==> config.mk <==
export PLATFORM = asap7
export DESIGN_NAME = binary_multiplier
export DESIGN_NICKNAME = d
export VERILOG_FILES = /design/src/rtl/binary_multiplier_pkg.sv /design/src/rtl/binary_multiplier.sv
export SDC_FILE = /design/constraint.sdc
export NUM_CORES = 1
export LEC_CHECK = 0
export ABC_AREA = 0
export BUFFER_PORTS_ARGS = -buffer_cell BUFx2_ASAP7_75t_R
export CORE_MARGIN = 0.5
export CORE_UTILIZATION = 50
export CORNER = TC
export CTS_CLUSTER_DIAMETER = 25
export DETAILED_ROUTE_END_ITERATION = 7
export GPL_ROUTABILITY_DRIVEN = 0
export HOLD_SLACK_MARGIN = 8.0
export PLACE_DENSITY = 0.75
export SKIP_CTS_REPAIR_TIMING = 1
export SYNTH_ARGS = -nofsm -noshare
export SYNTH_HDL_FRONTEND = slang
export SYNTH_SLANG_ARGS = --single-unit
==> constraint.sdc <==
# times in ps, capacitances in fF
create_clock -name clk -period 330 [get_ports clk]
set_clock_uncertainty 10 [all_clocks]
set_input_delay 99 -clock clk [delete_from_list [all_inputs] [get_ports clk]]
set_output_delay 99 -clock clk [all_outputs]
set_load 1 [all_outputs]
==> src/rtl/binary_multiplier_pkg.sv <==
// Shared definitions for the fixed-point divide/multiply datapath:
// FSM state encoding and default operand widths.
package binary_multiplier_pkg;

  // Default widths: multiplicand matches the divider's divisor width,
  // multiplier matches the divider's quotient width.
  localparam int DEF_A_W   = 16;
  localparam int DEF_B_W   = 8;
  localparam int DEF_OUT_W = 16;

  // Start/run/complete sequencing shared with binary_divider.
  // Code 2'b10 is unused and recovers to IDLE.
  typedef enum logic [1:0] {
    IDLE     = 2'b00,
    RUN      = 2'b01,
    COMPLETE = 2'b11
  } mul_state_e;

endpackage : binary_multiplier_pkg

==> src/rtl/binary_multiplier.sv <==
// Sequential shift-and-add unsigned multiplier, one multiplier bit per clock.
// An operation runs for exactly B_W iterations and then one COMPLETE cycle
// that registers the full product, a saturated copy and an overflow flag.
module binary_multiplier
  import binary_multiplier_pkg::*;
#(
  parameter  int A_W   = DEF_A_W,
  parameter  int B_W   = DEF_B_W,
  parameter  int OUT_W = DEF_OUT_W,
  localparam int P_W   = A_W + B_W
) (
  input  logic             clk,
  input  logic             reset,
  input  logic             enable,
  input  logic [A_W-1:0]   g_multiplicand_Q,
  input  logic [B_W-1:0]   g_multiplier_Q,
  output logic [P_W-1:0]   product,
  output logic [OUT_W-1:0] product_sat,
  output logic             overflow,
  output logic             busy,
  output logic             done
);

  localparam int              CNT_W    = $clog2(B_W);
  localparam logic [CNT_W-1:0] LAST_CNT = CNT_W'(B_W - 1);

  mul_state_e         state_q, state_d;
  logic [P_W-1:0]     acc_q, acc_d;
  logic [P_W-1:0]     mcand_q, mcand_d;
  logic [B_W-1:0]     mplier_q, mplier_d;
  logic [CNT_W-1:0]   count_q, count_d;
  logic [P_W-1:0]     product_q, product_d;
  logic [OUT_W-1:0]   product_sat_q, product_sat_d;
  logic               overflow_q, overflow_d;
  logic               done_q, done_d;
  logic               acc_ovf;

  // Any accumulator bit above the saturated field means the result does not fit.
  assign acc_ovf = (acc_q >> OUT_W) != '0;

  // Next-state, datapath iteration and result capture.
  always_comb begin
    // NOTE: every _d gets a default first; a branch that skipped one would infer a latch.
    state_d       = state_q;
    acc_d         = acc_q;
    mcand_d       = mcand_q;
    mplier_d      = mplier_q;
    count_d       = count_q;
    product_d     = product_q;
    product_sat_d = product_sat_q;
    overflow_d    = overflow_q;
    done_d        = 1'b0;

    case (state_q)
      IDLE: begin
        if (enable) begin
          mcand_d  = P_W'(g_multiplicand_Q);
          mplier_d = g_multiplier_Q;
          acc_d    = '0;
          count_d  = '0;
          state_d  = RUN;
        end
      end

      RUN: begin
        // The multiplicand is zero-extended to P_W and shifted at most
        // B_W-1 places, so this add can never carry out.
        if (mplier_q[0]) begin
          acc_d = acc_q + mcand_q;
        end
        mcand_d  = mcand_q << 1;
        mplier_d = mplier_q >> 1;
        count_d  = count_q + CNT_W'(1);
        if (count_q == LAST_CNT) begin
          state_d = COMPLETE;
        end
      end

      COMPLETE: begin
        product_d     = acc_q;
        overflow_d    = acc_ovf;
        product_sat_d = acc_ovf ? '1 : acc_q[OUT_W-1:0];
        done_d        = 1'b1;
        state_d       = IDLE;
      end

      default: begin
        state_d = IDLE;
      end
    endcase
  end

  // State and datapath registers; synchronous reset aborts any operation.
  always_ff @(posedge clk) begin
    if (reset) begin
      state_q       <= IDLE;
      acc_q         <= '0;
      mcand_q       <= '0;
      mplier_q      <= '0;
      count_q       <= '0;
      product_q     <= '0;
      product_sat_q <= '0;
      overflow_q    <= 1'b0;
      done_q        <= 1'b0;
    end else begin
      // NOTE: non-blocking so every flop updates from the same pre-edge values.
      state_q       <= state_d;
      acc_q         <= acc_d;
      mcand_q       <= mcand_d;
      mplier_q      <= mplier_d;
      count_q       <= count_d;
      product_q     <= product_d;
      product_sat_q <= product_sat_d;
      overflow_q    <= overflow_d;
      done_q        <= done_d;
    end
  end

  assign product     = product_q;
  assign product_sat = product_sat_q;
  assign overflow    = overflow_q;
  assign done        = done_q;
  assign busy        = (state_q == RUN) || (state_q == COMPLETE);

endmodule : binary_multiplier

Yosys cells after proc, flatten, opt, wreduce, memory -nomap -nowiden
Index checks and enable logic that the tools add are counted.
- add/subtract/negate cells: 2
- multipliers: 0
- divide/modulo/power cells: 0
- order comparisons: 0
- equal/unequal tests: 6
- shift operators: 0
- multiplexer cells: 14
- bitwise gates (word level): 0
- reductions and logical operators: 7
- operators by type and width (operator ; count):
    $pmux 24 s2 ; 2
    $mux 24 ; 3
    $add 24x24->24 ; 1
    $reduce_bool 24->1 ; 1
    $mux 16 ; 1
    $pmux 8 s2 ; 1
    $mux 8 ; 1
    $ne 2x2->1 const B ; 3
    $pmux 3 s2 ; 1
    $mux 2 ; 2
    $pmux 2 s2 ; 1
    $reduce_and 2->1 ; 2
    $add 3x1->3 const B ; 1
    $eq 3x3->1 const B ; 1
    $mux 3 ; 1
    $reduce_and 3->1 ; 1
    $eq 2x1->1 const B ; 1
    $eq 2x2->1 const B ; 1
    $logic_not 2->1 ; 1
    $reduce_bool 2->1 ; 1
    $logic_or 1x1->1 ; 1
    $mux 1 ; 1
- bits in registers: 103
- latch bits: 0
- memory bits (writable): 0
- bits in read-only memories: 0
- input bits: 27
- output and inout bits: 43
- memories kept: 0

Depth between registers and ports, before layout
Gate-level depths: netlist of the first run.
- word-level depth: 3
- mapped depth: 10

Least setup slack after synthesis of the first run
OpenSTA, ideal clock, no wires.
- path type: reg2reg
- start: reg mcand_q[0]
- end: reg acc_q[20]
- setup time: 21.3 ps
- arrival: 333.6 ps
- required time: 298.7 ps
- slack: -35.0 ps
- stages on the path, launching flop included: 11
- buffers on the path: 0
- period minus slack after synthesis: 365.0 ps
- cell sequence: DFFHQNx1 -> NOR2x1 -> FAx1 -> MAJx2 -> AOI21x1 -> AOI211x1 -> OAI21x1 -> AND3x1 -> NOR3x1 -> OA31x2 -> OAI22x1
- cells in the longest elaborated chain, start to end: 3
- ends and longest elaborated chain (element ; RTL line ; RTL):
    from (decl) ; binary_multiplier.sv:29 ; logic [P_W-1:0] mcand_q, mcand_d;
    from (signal assigned) ; binary_multiplier.sv:109 ; mcand_q <= mcand_d;
    $add 24x24->24 ; binary_multiplier.sv:69 ; acc_d = acc_q + mcand_q;
    $mux 24 ; binary_multiplier.sv:68 ; if (mplier_q[0]) begin
    $pmux 24 s2 ; binary_multiplier.sv:54 ; case (state_q)
    to (signal assigned) ; binary_multiplier.sv:97 ; acc_q <= '0;
    to (signal assigned) ; binary_multiplier.sv:108 ; acc_q <= acc_d;
    to (decl) ; binary_multiplier.sv:28 ; logic [P_W-1:0] acc_q, acc_d;
No other way between the ends. The select of a mux whose other input is x is not followed.
A chain may end at the register's enable or synchronous reset.

Final worst setup path of the first run
- start: reg acc_q[1]
- end: reg acc_q[23]
- cells in the longest elaborated chain, start to end: 3
- ends and longest elaborated chain (element ; RTL line):
    $add 24x24->24 ; binary_multiplier.sv:69
    $mux 24 ; binary_multiplier.sv:68
    $pmux 24 s2 ; binary_multiplier.sv:54
No other way between the ends. The select of a mux whose other input is x is not followed.

==> impl_metrics.yaml, run 1 <==
logic_synthesis:
  synthCells: 680
  yosys.area.top_type_share_pct: 33.2
  syn_avg_cell_area_um2: 0.133
  synth_cell_types: 38
  syn_area_um2: 90.6
  synthTopCellsByArea: "DFFHQNx1 (33%), AOI211x1 (8.7%), OA211x2 (4.9%), NAND2x1 (4.8%), XOR2x2 (4.8%)"
  syn_nets: 708
  ys_seq_area_share_pct: 33.2
  ys_ff_latch: 103
  ys_warn_count: 1
  synth.largest_area_cell: "DFFHQNx1"
final_layout:
  design_area_um2: 107
  seq_area_um2: 30.1
  area_delta_synth_final_pct: 17.8
  fillers: 875
  drive_above_1_share_pct: 47.0
  fin_nets: 850
  final_common_cell: "BUFx3"
  final_cell_mix: "BUFx3 (114), DFFHQNx1 (100), INVx1 (74)"
  multi_input_area_um2: 52.8
  insertedDiodeCount: 0
floorplanning:
  rows: 49
  ioPinCount: 70
  dieHeight_um: 14.5
  die_area_um2: 209
  fp.dieW_um: 14.5
  start_util_pct: 51.1
  coreArea_um2: 177
timing:
  slew_viol_final: 0
  layout_setup_ws_ps: -24.8
  worstMarginPinSlew_ps: 164
  timing.fmax_mhz: 2820
  finalSetupViolCount: 15
  rsz0062_at_grt: "yes"
  finalHoldViolCount: 0
  slew-limit-headroom_pct: 48.7
  period_needed_ps: 355
  period_share_pct: 108
grt:
  grt_max_degree: 38
  grt_pass1_wl_mm: 2.86
  grt.overflow.total: 0
  track_usage_pct: 10.4
  first_global_vias: 6281
critical_path:
  endpoint: "acc_q[23]"
  cp-startpoint: "acc_q[1]"
  rrSetupSlack_ps: -25
  path_class: "reg2reg"
  critical_path_arrival_ps: 398
  endpoint_kind: "flop"
  rr_startpoint: "acc_q[1]"
  critPathMaxFanout: 4
  reg2reg_to: "acc_q[23]"
  start_kind: "flop"
  cp.required_ps: 373
  r2r_cells: 9
cts:
  cts_buffers: 9
  root_buffer: "BUFx4"
  cts_sinks: 103
  cts_max_level: 3
  clk_pin_slew_ps: 33
  cts_buffer_depth: 2
  cts_tree: "done"
  clk_latency_ps: 69
status:
  status: "finished, violations left"
  violations: "negative setup slack"
routing:
  drc: 0
  vias_per_cell: 7.02
  ant_nets: 0
  wire_per_inst_um: 1.92
  vias: 6496
  dr.first_iter.drc_count: 162
  totalWireLength_mm: 1.78
  drt-pass1-iter-count: 3
placed_design:
  place_ws_ps: -35.2
  io_buffers: 69
  place_area_um2: 103
  hpwlAfterDp_mm: 1.38
power:
  p_leak_nw: 109
  ir_drop_mv: 2.56
  p_per_area_mw_per_mm2: 7600
  power.total_w: 0.000811
flow_run:
  maxCapViolations: 0
min_path:
  hold_class: "reg2reg"
==> worst max-delay path, stage by stage (launching register included) <==
cell and delay [ps]:
DFFHQNx1 66, BUFx3 26, OA211x2 36, AOI211x1 29, AO211x2 38, AO211x2 34, AO21x1 23, XNOR2x2 38
OA21x2 25, OAI21x1 11
==> through the flow <==
step                utilization (%)  TNS [ps]  std cells  hold WS [ps]
CTS                            59.7      -329        916          47.2
global placement               58.4      -219        900          46.7
global route                   60.2      -348        925          46.7
floorplan                         -      -168        680          44.4
finish                         60.2      -229        925          45.9
detailed placement             58.4      -298        900          47.2
==> worst min path at each step <==
stage / slack [ps] / start / depth (start not counted) / end
floorplan: 44 / mcand_q[23] / 1 / mcand_q[23]
global placement: 47 / mcand_q[23] / 1 / mcand_q[23]
detailed placement: 47 / mcand_q[23] / 1 / mcand_q[23]
CTS: 47 / mcand_q[23] / 1 / mcand_q[23]
global route: 47 / mcand_q[23] / 1 / mcand_q[23]
finish: 46 / mcand_q[23] / 1 / mcand_q[23]
==> cell families (layout without fill, tap and decap cells) <==
family,after synthesis,in the layout,share of synthesized area [%]
flops,103,103,33.2
xor+xnor,45,45,8.01
compound gates,223,223,31.4
buf+inv,129,276,8.61
fa+ha+maj,15,15,2.25
simple gates,165,165,16.6
==> layer usage <==
layer / GRT usage (%) / routed length (um) / vias up
M3: 23.5 / 961 / 272
M1: - / - / 2600
M2: 22.3 / 661 / 3578
M4: 2.30 / 124 / 46
M5: 1.83 / 33 / 0
M6: 0 / 0 / 0
M7: 0 / 0 / -
==> synthesized netlist by cell type, drive strengths merged <==
| master | number |
|---|---|
| OA222 | 1 |
| DFFHQN | 103 |
| OR2 | 13 |
| NAND3 | 4 |
| OR4 | 4 |
| AO211 | 2 |
| NOR2 | 17 |
| FA | 1 |
| AND2 | 48 |
| INV | 74 |
| XNOR2 | 17 |
| BUF | 55 |
| OAI22 | 15 |
| XOR2 | 28 |
| OA31 | 2 |
| AO21 | 43 |
| OR3 | 6 |
| AO222 | 1 |
| AOI221 | 2 |
| OA21 | 20 |
| NAND2 | 50 |
| AOI21 | 22 |
| MAJ | 14 |
| OA22 | 2 |
| AOI211 | 45 |
| AO221 | 3 |
| OAI21 | 27 |
| AND3 | 13 |
| OA211 | 38 |
| NOR3 | 1 |
| AND4 | 9 |
==> where the power goes <==
group	switching [W]	internal, W	total, W
clock	0.000138	0.000103	0.000240
combinational	0.0000840	0.0000863	0.000170
sequential	0.0000144	0.000386	0.000400
==> cell type report <==
| type | count | area share [%] |
|---|---|---|
| multi-input combinational | 448 | 49.5 |
| sequential | 103 | 28.2 |
| timing repair buffer | 186 | 14.5 |
| inverter | 74 | 3.03 |
| tap | 98 | 2.68 |
| clock buffer | 11 | 1.46 |
| clock inverter | 5 | 0.711 |
==> flip-flops by register name, summed over array words and instances (netlist names) <==
signal and count:
product_sat 16, state_q 2, mplier_q 8, done 1
acc_q 24, overflow 1, product 24, mcand_q 24
count_q 3
(Power assumes the default switching activity.)
==> run 2: changes to the inputs <==
--- a/config.mk
+++ b/config.mk
@@ -8,13 +8,12 @@
 export ABC_AREA = 0
 export BUFFER_PORTS_ARGS = -buffer_cell BUFx2_ASAP7_75t_R
 export CORE_MARGIN = 0.5
-export CORE_UTILIZATION = 50
+export CORE_UTILIZATION = 35
 export CORNER = TC
 export CTS_CLUSTER_DIAMETER = 25
 export DETAILED_ROUTE_END_ITERATION = 7
-export GPL_ROUTABILITY_DRIVEN = 0
 export HOLD_SLACK_MARGIN = 8.0
-export PLACE_DENSITY = 0.75
+export PLACE_DENSITY = 0.57
 export SKIP_CTS_REPAIR_TIMING = 1
 export SYNTH_ARGS = -nofsm -noshare
 export SYNTH_HDL_FRONTEND = slang
==> impl_metrics.yaml, run 2 (synthesis results as in run 1) <==
critical_path:
  cp.required_ps: 375
  path_class: "reg2reg"
  endpoint_kind: "flop"
  critPathMaxFanout: 4
  critical_path_arrival_ps: 402
  r2r_cells: 10
  start_kind: "flop"
routing:
  drc: 0
  dr.first_iter.drc_count: 161
  wire_per_inst_um: 2.02
  ant_nets: 0
  vias_per_cell: 6.84
  vias: 6453
  drt-pass1-iter-count: 4
  totalWireLength_mm: 1.90
floorplanning:
  die_area_um2: 292
  start_util_pct: 35.5
  ioPinCount: 70
  coreArea_um2: 255
  dieHeight_um: 17.1
  rows: 59
  fp.dieW_um: 17.1
status:
  status: "finished, violations left"
  violations: "negative setup slack"
power:
  power_switching_w: 0.000227
  seq_power_share_pct: 50.8
  clkPwrFrac_pct: 27.8
  comb_power_share_pct: 21.4
  p_int_w: 0.000561
  p_per_area_mw_per_mm2: 7380
  swShare_pct: 28.8
  ir_drop_mv: 3.42
  p_leak_nw: 109
timing:
  period_share_pct: 108
  period_needed_ps: 357
  rsz0062_at_grt: "yes"
  timing.fmax_mhz: 2800
  slew_viol_final: 0
  layout_setup_ws_ps: -27.1
  finalSetupViolCount: 15
  worstMarginPinSlew_ps: 157
  finalHoldViolCount: 0
  setup-tns-final_ps: -242
  slew-limit-headroom_pct: 50.9
cts:
  cts_sinks: 103
  cts_max_level: 3
  cts_buffers: 9
  root_buffer: "BUFx4"
  cts_buffer_depth: 2
  clk_pin_slew_ps: 32
  clk_latency_ps: 70
  cts_tree: "done"
final_layout:
  fillers: 1285
  insertedDiodeCount: 0
  drive_above_1_share_pct: 46.7
  area_delta_synth_final_pct: 17.9
  fin_nets: 850
  final_cell_mix: "BUFx3 (112), DFFHQNx1 (102), INVx1 (74)"
  final_common_cell: "BUFx3"
grt:
  track_usage_pct: 8.11
  use_m2_pct: 18.0
  m4_usage_pct: 2.32
  grt.overflow.total: 0
  first_global_vias: 6308
  grt.busiest_layer: "M2"
  grt_max_degree: 36
  grt.m3_usage_pct: 17.5
  grt_pass1_wl_mm: 3.03
flow_run:
  maxCapViolations: 0
min_path:
  holdPathStages: 2
  hold_class: "in2reg"
placed_design:
  gp_congestion: 0.570
  place_ws_ps: -29.5
  hpwlAfterDp_mm: 1.48
  io_buffers: 69
run 2: changes by cell type in the layout (fill, tap and decap cells not counted):
cell	change
INVx5	-1
BUFx6f	+2
DFFHQNx1	+2
BUFx4f	+1
BUFx3	-2
BUFx10	-1
DFFHQNx2	-2
CKINVDCx6p67	-1
run 2: stage by stage:
stage               cells  util (%)  hold slack [ps]  total power, W  instance area (um^2)
floorplan             680         -             44.4        0.000542                  90.6
global placement      920      40.8             47.4        0.000584                   104
detailed placement    920      40.8             47.3        0.000585                   104
CTS                   934      41.5             32.4        0.000793                   106
global route          943      41.8             30.0        0.000812                   107
finish                943      41.8             34.7        0.000789                   107
run 2: metal layers:
| layer | up-vias | wire, um |
|---|---|---|
| M7 | - | 0 |
| M6 | 0 | 0 |
| M5 | 0 | 32 |
| M4 | 48 | 94 |
| M3 | 229 | 983 |
| M2 | 3580 | 791 |
| M1 | 2596 | - |
run 2: final timing paths:
path / slack [ps] / start / endpoint
worst max-delay path: -27 / mcand_q[0] / acc_q[22]
worst min-delay path: 35 / reset / mcand_q[3]
worst max register to register: -27 / mcand_q[0] / acc_q[22]
worst min register to register: 47 / mplier_q[6] / mplier_q[6]
run 2: final cells by class:
class	instances	area, um^2	area share [%]
clock inverters	3	0.306	0.287
multi-input cells	448	52.8	49.4
inverters	74	3.24	3.03
flip-flops and latches	103	30.0	28.1
clock buffers	11	1.47	1.38
repair buffers	186	15.6	14.6
well taps	118	3.44	3.22
run 2: worst max-delay path, stage by stage, from the launching register on:
cell	delay [ps]
DFFHQNx1	61
NOR2x1	23
FAx1	25
MAJx2	33
AOI21x1	18
AOI211x1	42
OAI21x1	32
AO21x1	25
XNOR2x2	38
OA21x2	25
OAI21x1	12
run 2: power by group through the flow:
stage | sequential [W] | clock [W] | combinational, W
final | 0.000401 | 0.000219 | 0.000169
after floorplan | 0.000414 | 0 | 0.000128
after global placement | 0.000417 | 0 | 0.000167
after detailed placement | 0.000417 | 0 | 0.000168
after global routing | 0.000402 | 0.000234 | 0.000177
after CTS | 0.000401 | 0.000224 | 0.000168
==> run 3: changes to the inputs <==
==> constraint.sdc (replaced) <==
# times in ps, capacitances in fF
create_clock -name clk -period 310 [get_ports clk]
set_clock_uncertainty 10 [all_clocks]
set_input_delay 93 -clock clk [delete_from_list [all_inputs] [get_ports clk]]
set_output_delay 93 -clock clk [all_outputs]
set_load 1 [all_outputs]
==> impl_metrics.yaml, run 3 (synthesis results as in run 1) <==
final_layout:
  area_delta_synth_final_pct: 20.8
  final_common_cell: "BUFx3"
  fillers: 1256
  seq_area_um2: 30.1
  drive_above_1_share_pct: 48.5
  insertedDiodeCount: 0
  final_cell_mix: "BUFx3 (133), DFFHQNx1 (100), INVx1 (74)"
  final_cells: 968
  multi_input_area_um2: 52.8
  fin_nets: 873
cts:
  cts_sinks: 103
  cts_max_level: 3
  cts_buffers: 9
  clk_pin_slew_ps: 32
  root_buffer: "BUFx4"
  clk_latency_ps: 69
  cts_tree: "done"
  cts_buffer_depth: 2
power:
  p_per_area_mw_per_mm2: 7960
  power.total_w: 0.000872
  ir_drop_mv: 3.52
  p_leak_nw: 113
routing:
  drc: 0
  wl_m4_um: 105
  drt-pass1-iter-count: 4
  route.m3.wl_um: 998
  ant_nets: 0
  dr.first_iter.drc_count: 94
  vias: 6568
  wire_per_inst_um: 2.00
  vias_per_cell: 6.79
  totalWireLength_mm: 1.94
  top_layer_used: "M5"
  wl_m2_um: 789
critical_path:
  endpoint_kind: "flop"
  rrSetupSlack_ps: -50
  start_kind: "flop"
  cp.required_ps: 353
  rr_startpoint: "acc_q[0]"
  critPathMaxFanout: 4
  reg2reg_to: "acc_q[16]"
  path_class: "reg2reg"
  cp-startpoint: "acc_q[0]"
  r2r_cells: 11
  endpoint: "acc_q[16]"
  critical_path_arrival_ps: 402
timing:
  finalHoldViolCount: 0
  rsz0062_at_grt: "yes"
  slew-limit-headroom_pct: 47.1
  worstMarginPinSlew_ps: 169
  finalSetupViolCount: 16
  layout_setup_ws_ps: -49.6
  period_share_pct: 116
  slew_viol_final: 0
  timing.fmax_mhz: 2780
  period_needed_ps: 360
floorplanning:
  coreArea_um2: 255
  start_util_pct: 35.5
  dieHeight_um: 17.1
  ioPinCount: 70
  die_area_um2: 292
  rows: 59
  fp.dieW_um: 17.1
grt:
  track_usage_pct: 8.21
  grt_pass1_wl_mm: 3.05
  grt.overflow.total: 0
  first_global_vias: 6355
  grt_max_degree: 38
placed_design:
  place_ws_ps: -57.2
  hpwlAfterDp_mm: 1.51
  io_buffers: 69
  gp_congestion: 0.567
  place_inst: 938
flow_run:
  maxCapViolations: 0
status:
  status: "finished, violations left"
  violations: "negative setup slack"
min_path:
  hold_class: "in2reg"
-- run 3: cell types whose count changed in the layout (fill, tap and decap cells not counted), sizes merged --
cell,before,now
CKINVDC,0,1
INV,77,75
BUF,197,223
-- run 3: area by class of cell --
type	instances	share of cell area (%)
Clock inverter	2	0.360
Multi-Input combinational cell	448	48.2
Tap cell	118	3.14
Timing Repair Buffer	209	16.2
Clock buffer	14	1.70
Sequential cell	103	27.5
Inverter	74	2.96
-- run 3: worst min path at each step --
stage	from	to	cells after the start
after detailed placement	mcand_q[23]	mcand_q[23]	1
after floorplan	mcand_q[23]	mcand_q[23]	1
after global routing	reset	mcand_q[3]	2
after CTS	reset	mcand_q[3]	2
after global placement	mcand_q[23]	mcand_q[23]	1
final	reset	mcand_q[3]	2
-- run 3: stage by stage --
stage	hold slack, ps	util (%)	setup TNS [ps]	instance area (um^2)
final	30.4	42.8	-532	109
after global routing	25.4	42.8	-723	109
after CTS	27.8	42.3	-713	108
after detailed placement	46.4	41.4	-690	106
after global placement	46.8	41.4	-630	106
after floorplan	44.4	-	-437	90.6
-- run 3: critical path: stages, from the launching register on --
cell and delay [ps]:
DFFHQNx1 61, NOR2x1 23, FAx1 25, MAJx2 34, AOI21x1 16, AOI211x1 40, OAI21x1 33, BUFx3 26
NAND2x1 9, OAI21x1 13, XNOR2x2 37, OAI22x1 14
-- run 3: routing by layer --
metal / vias up / global-route usage (%)
M1: 2645 / -
M2: 3620 / 18.7
M7: - / 0
M4: 53 / 1.91
M6: 0 / 0
M5: 0 / 1.58
M3: 250 / 17.5
-- run 3: power breakdown --
part | internal [W] | switching (W)
Combinational | 0.0000983 | 0.0000926
Clock | 0.000117 | 0.000138
Sequential | 0.000411 | 0.0000155
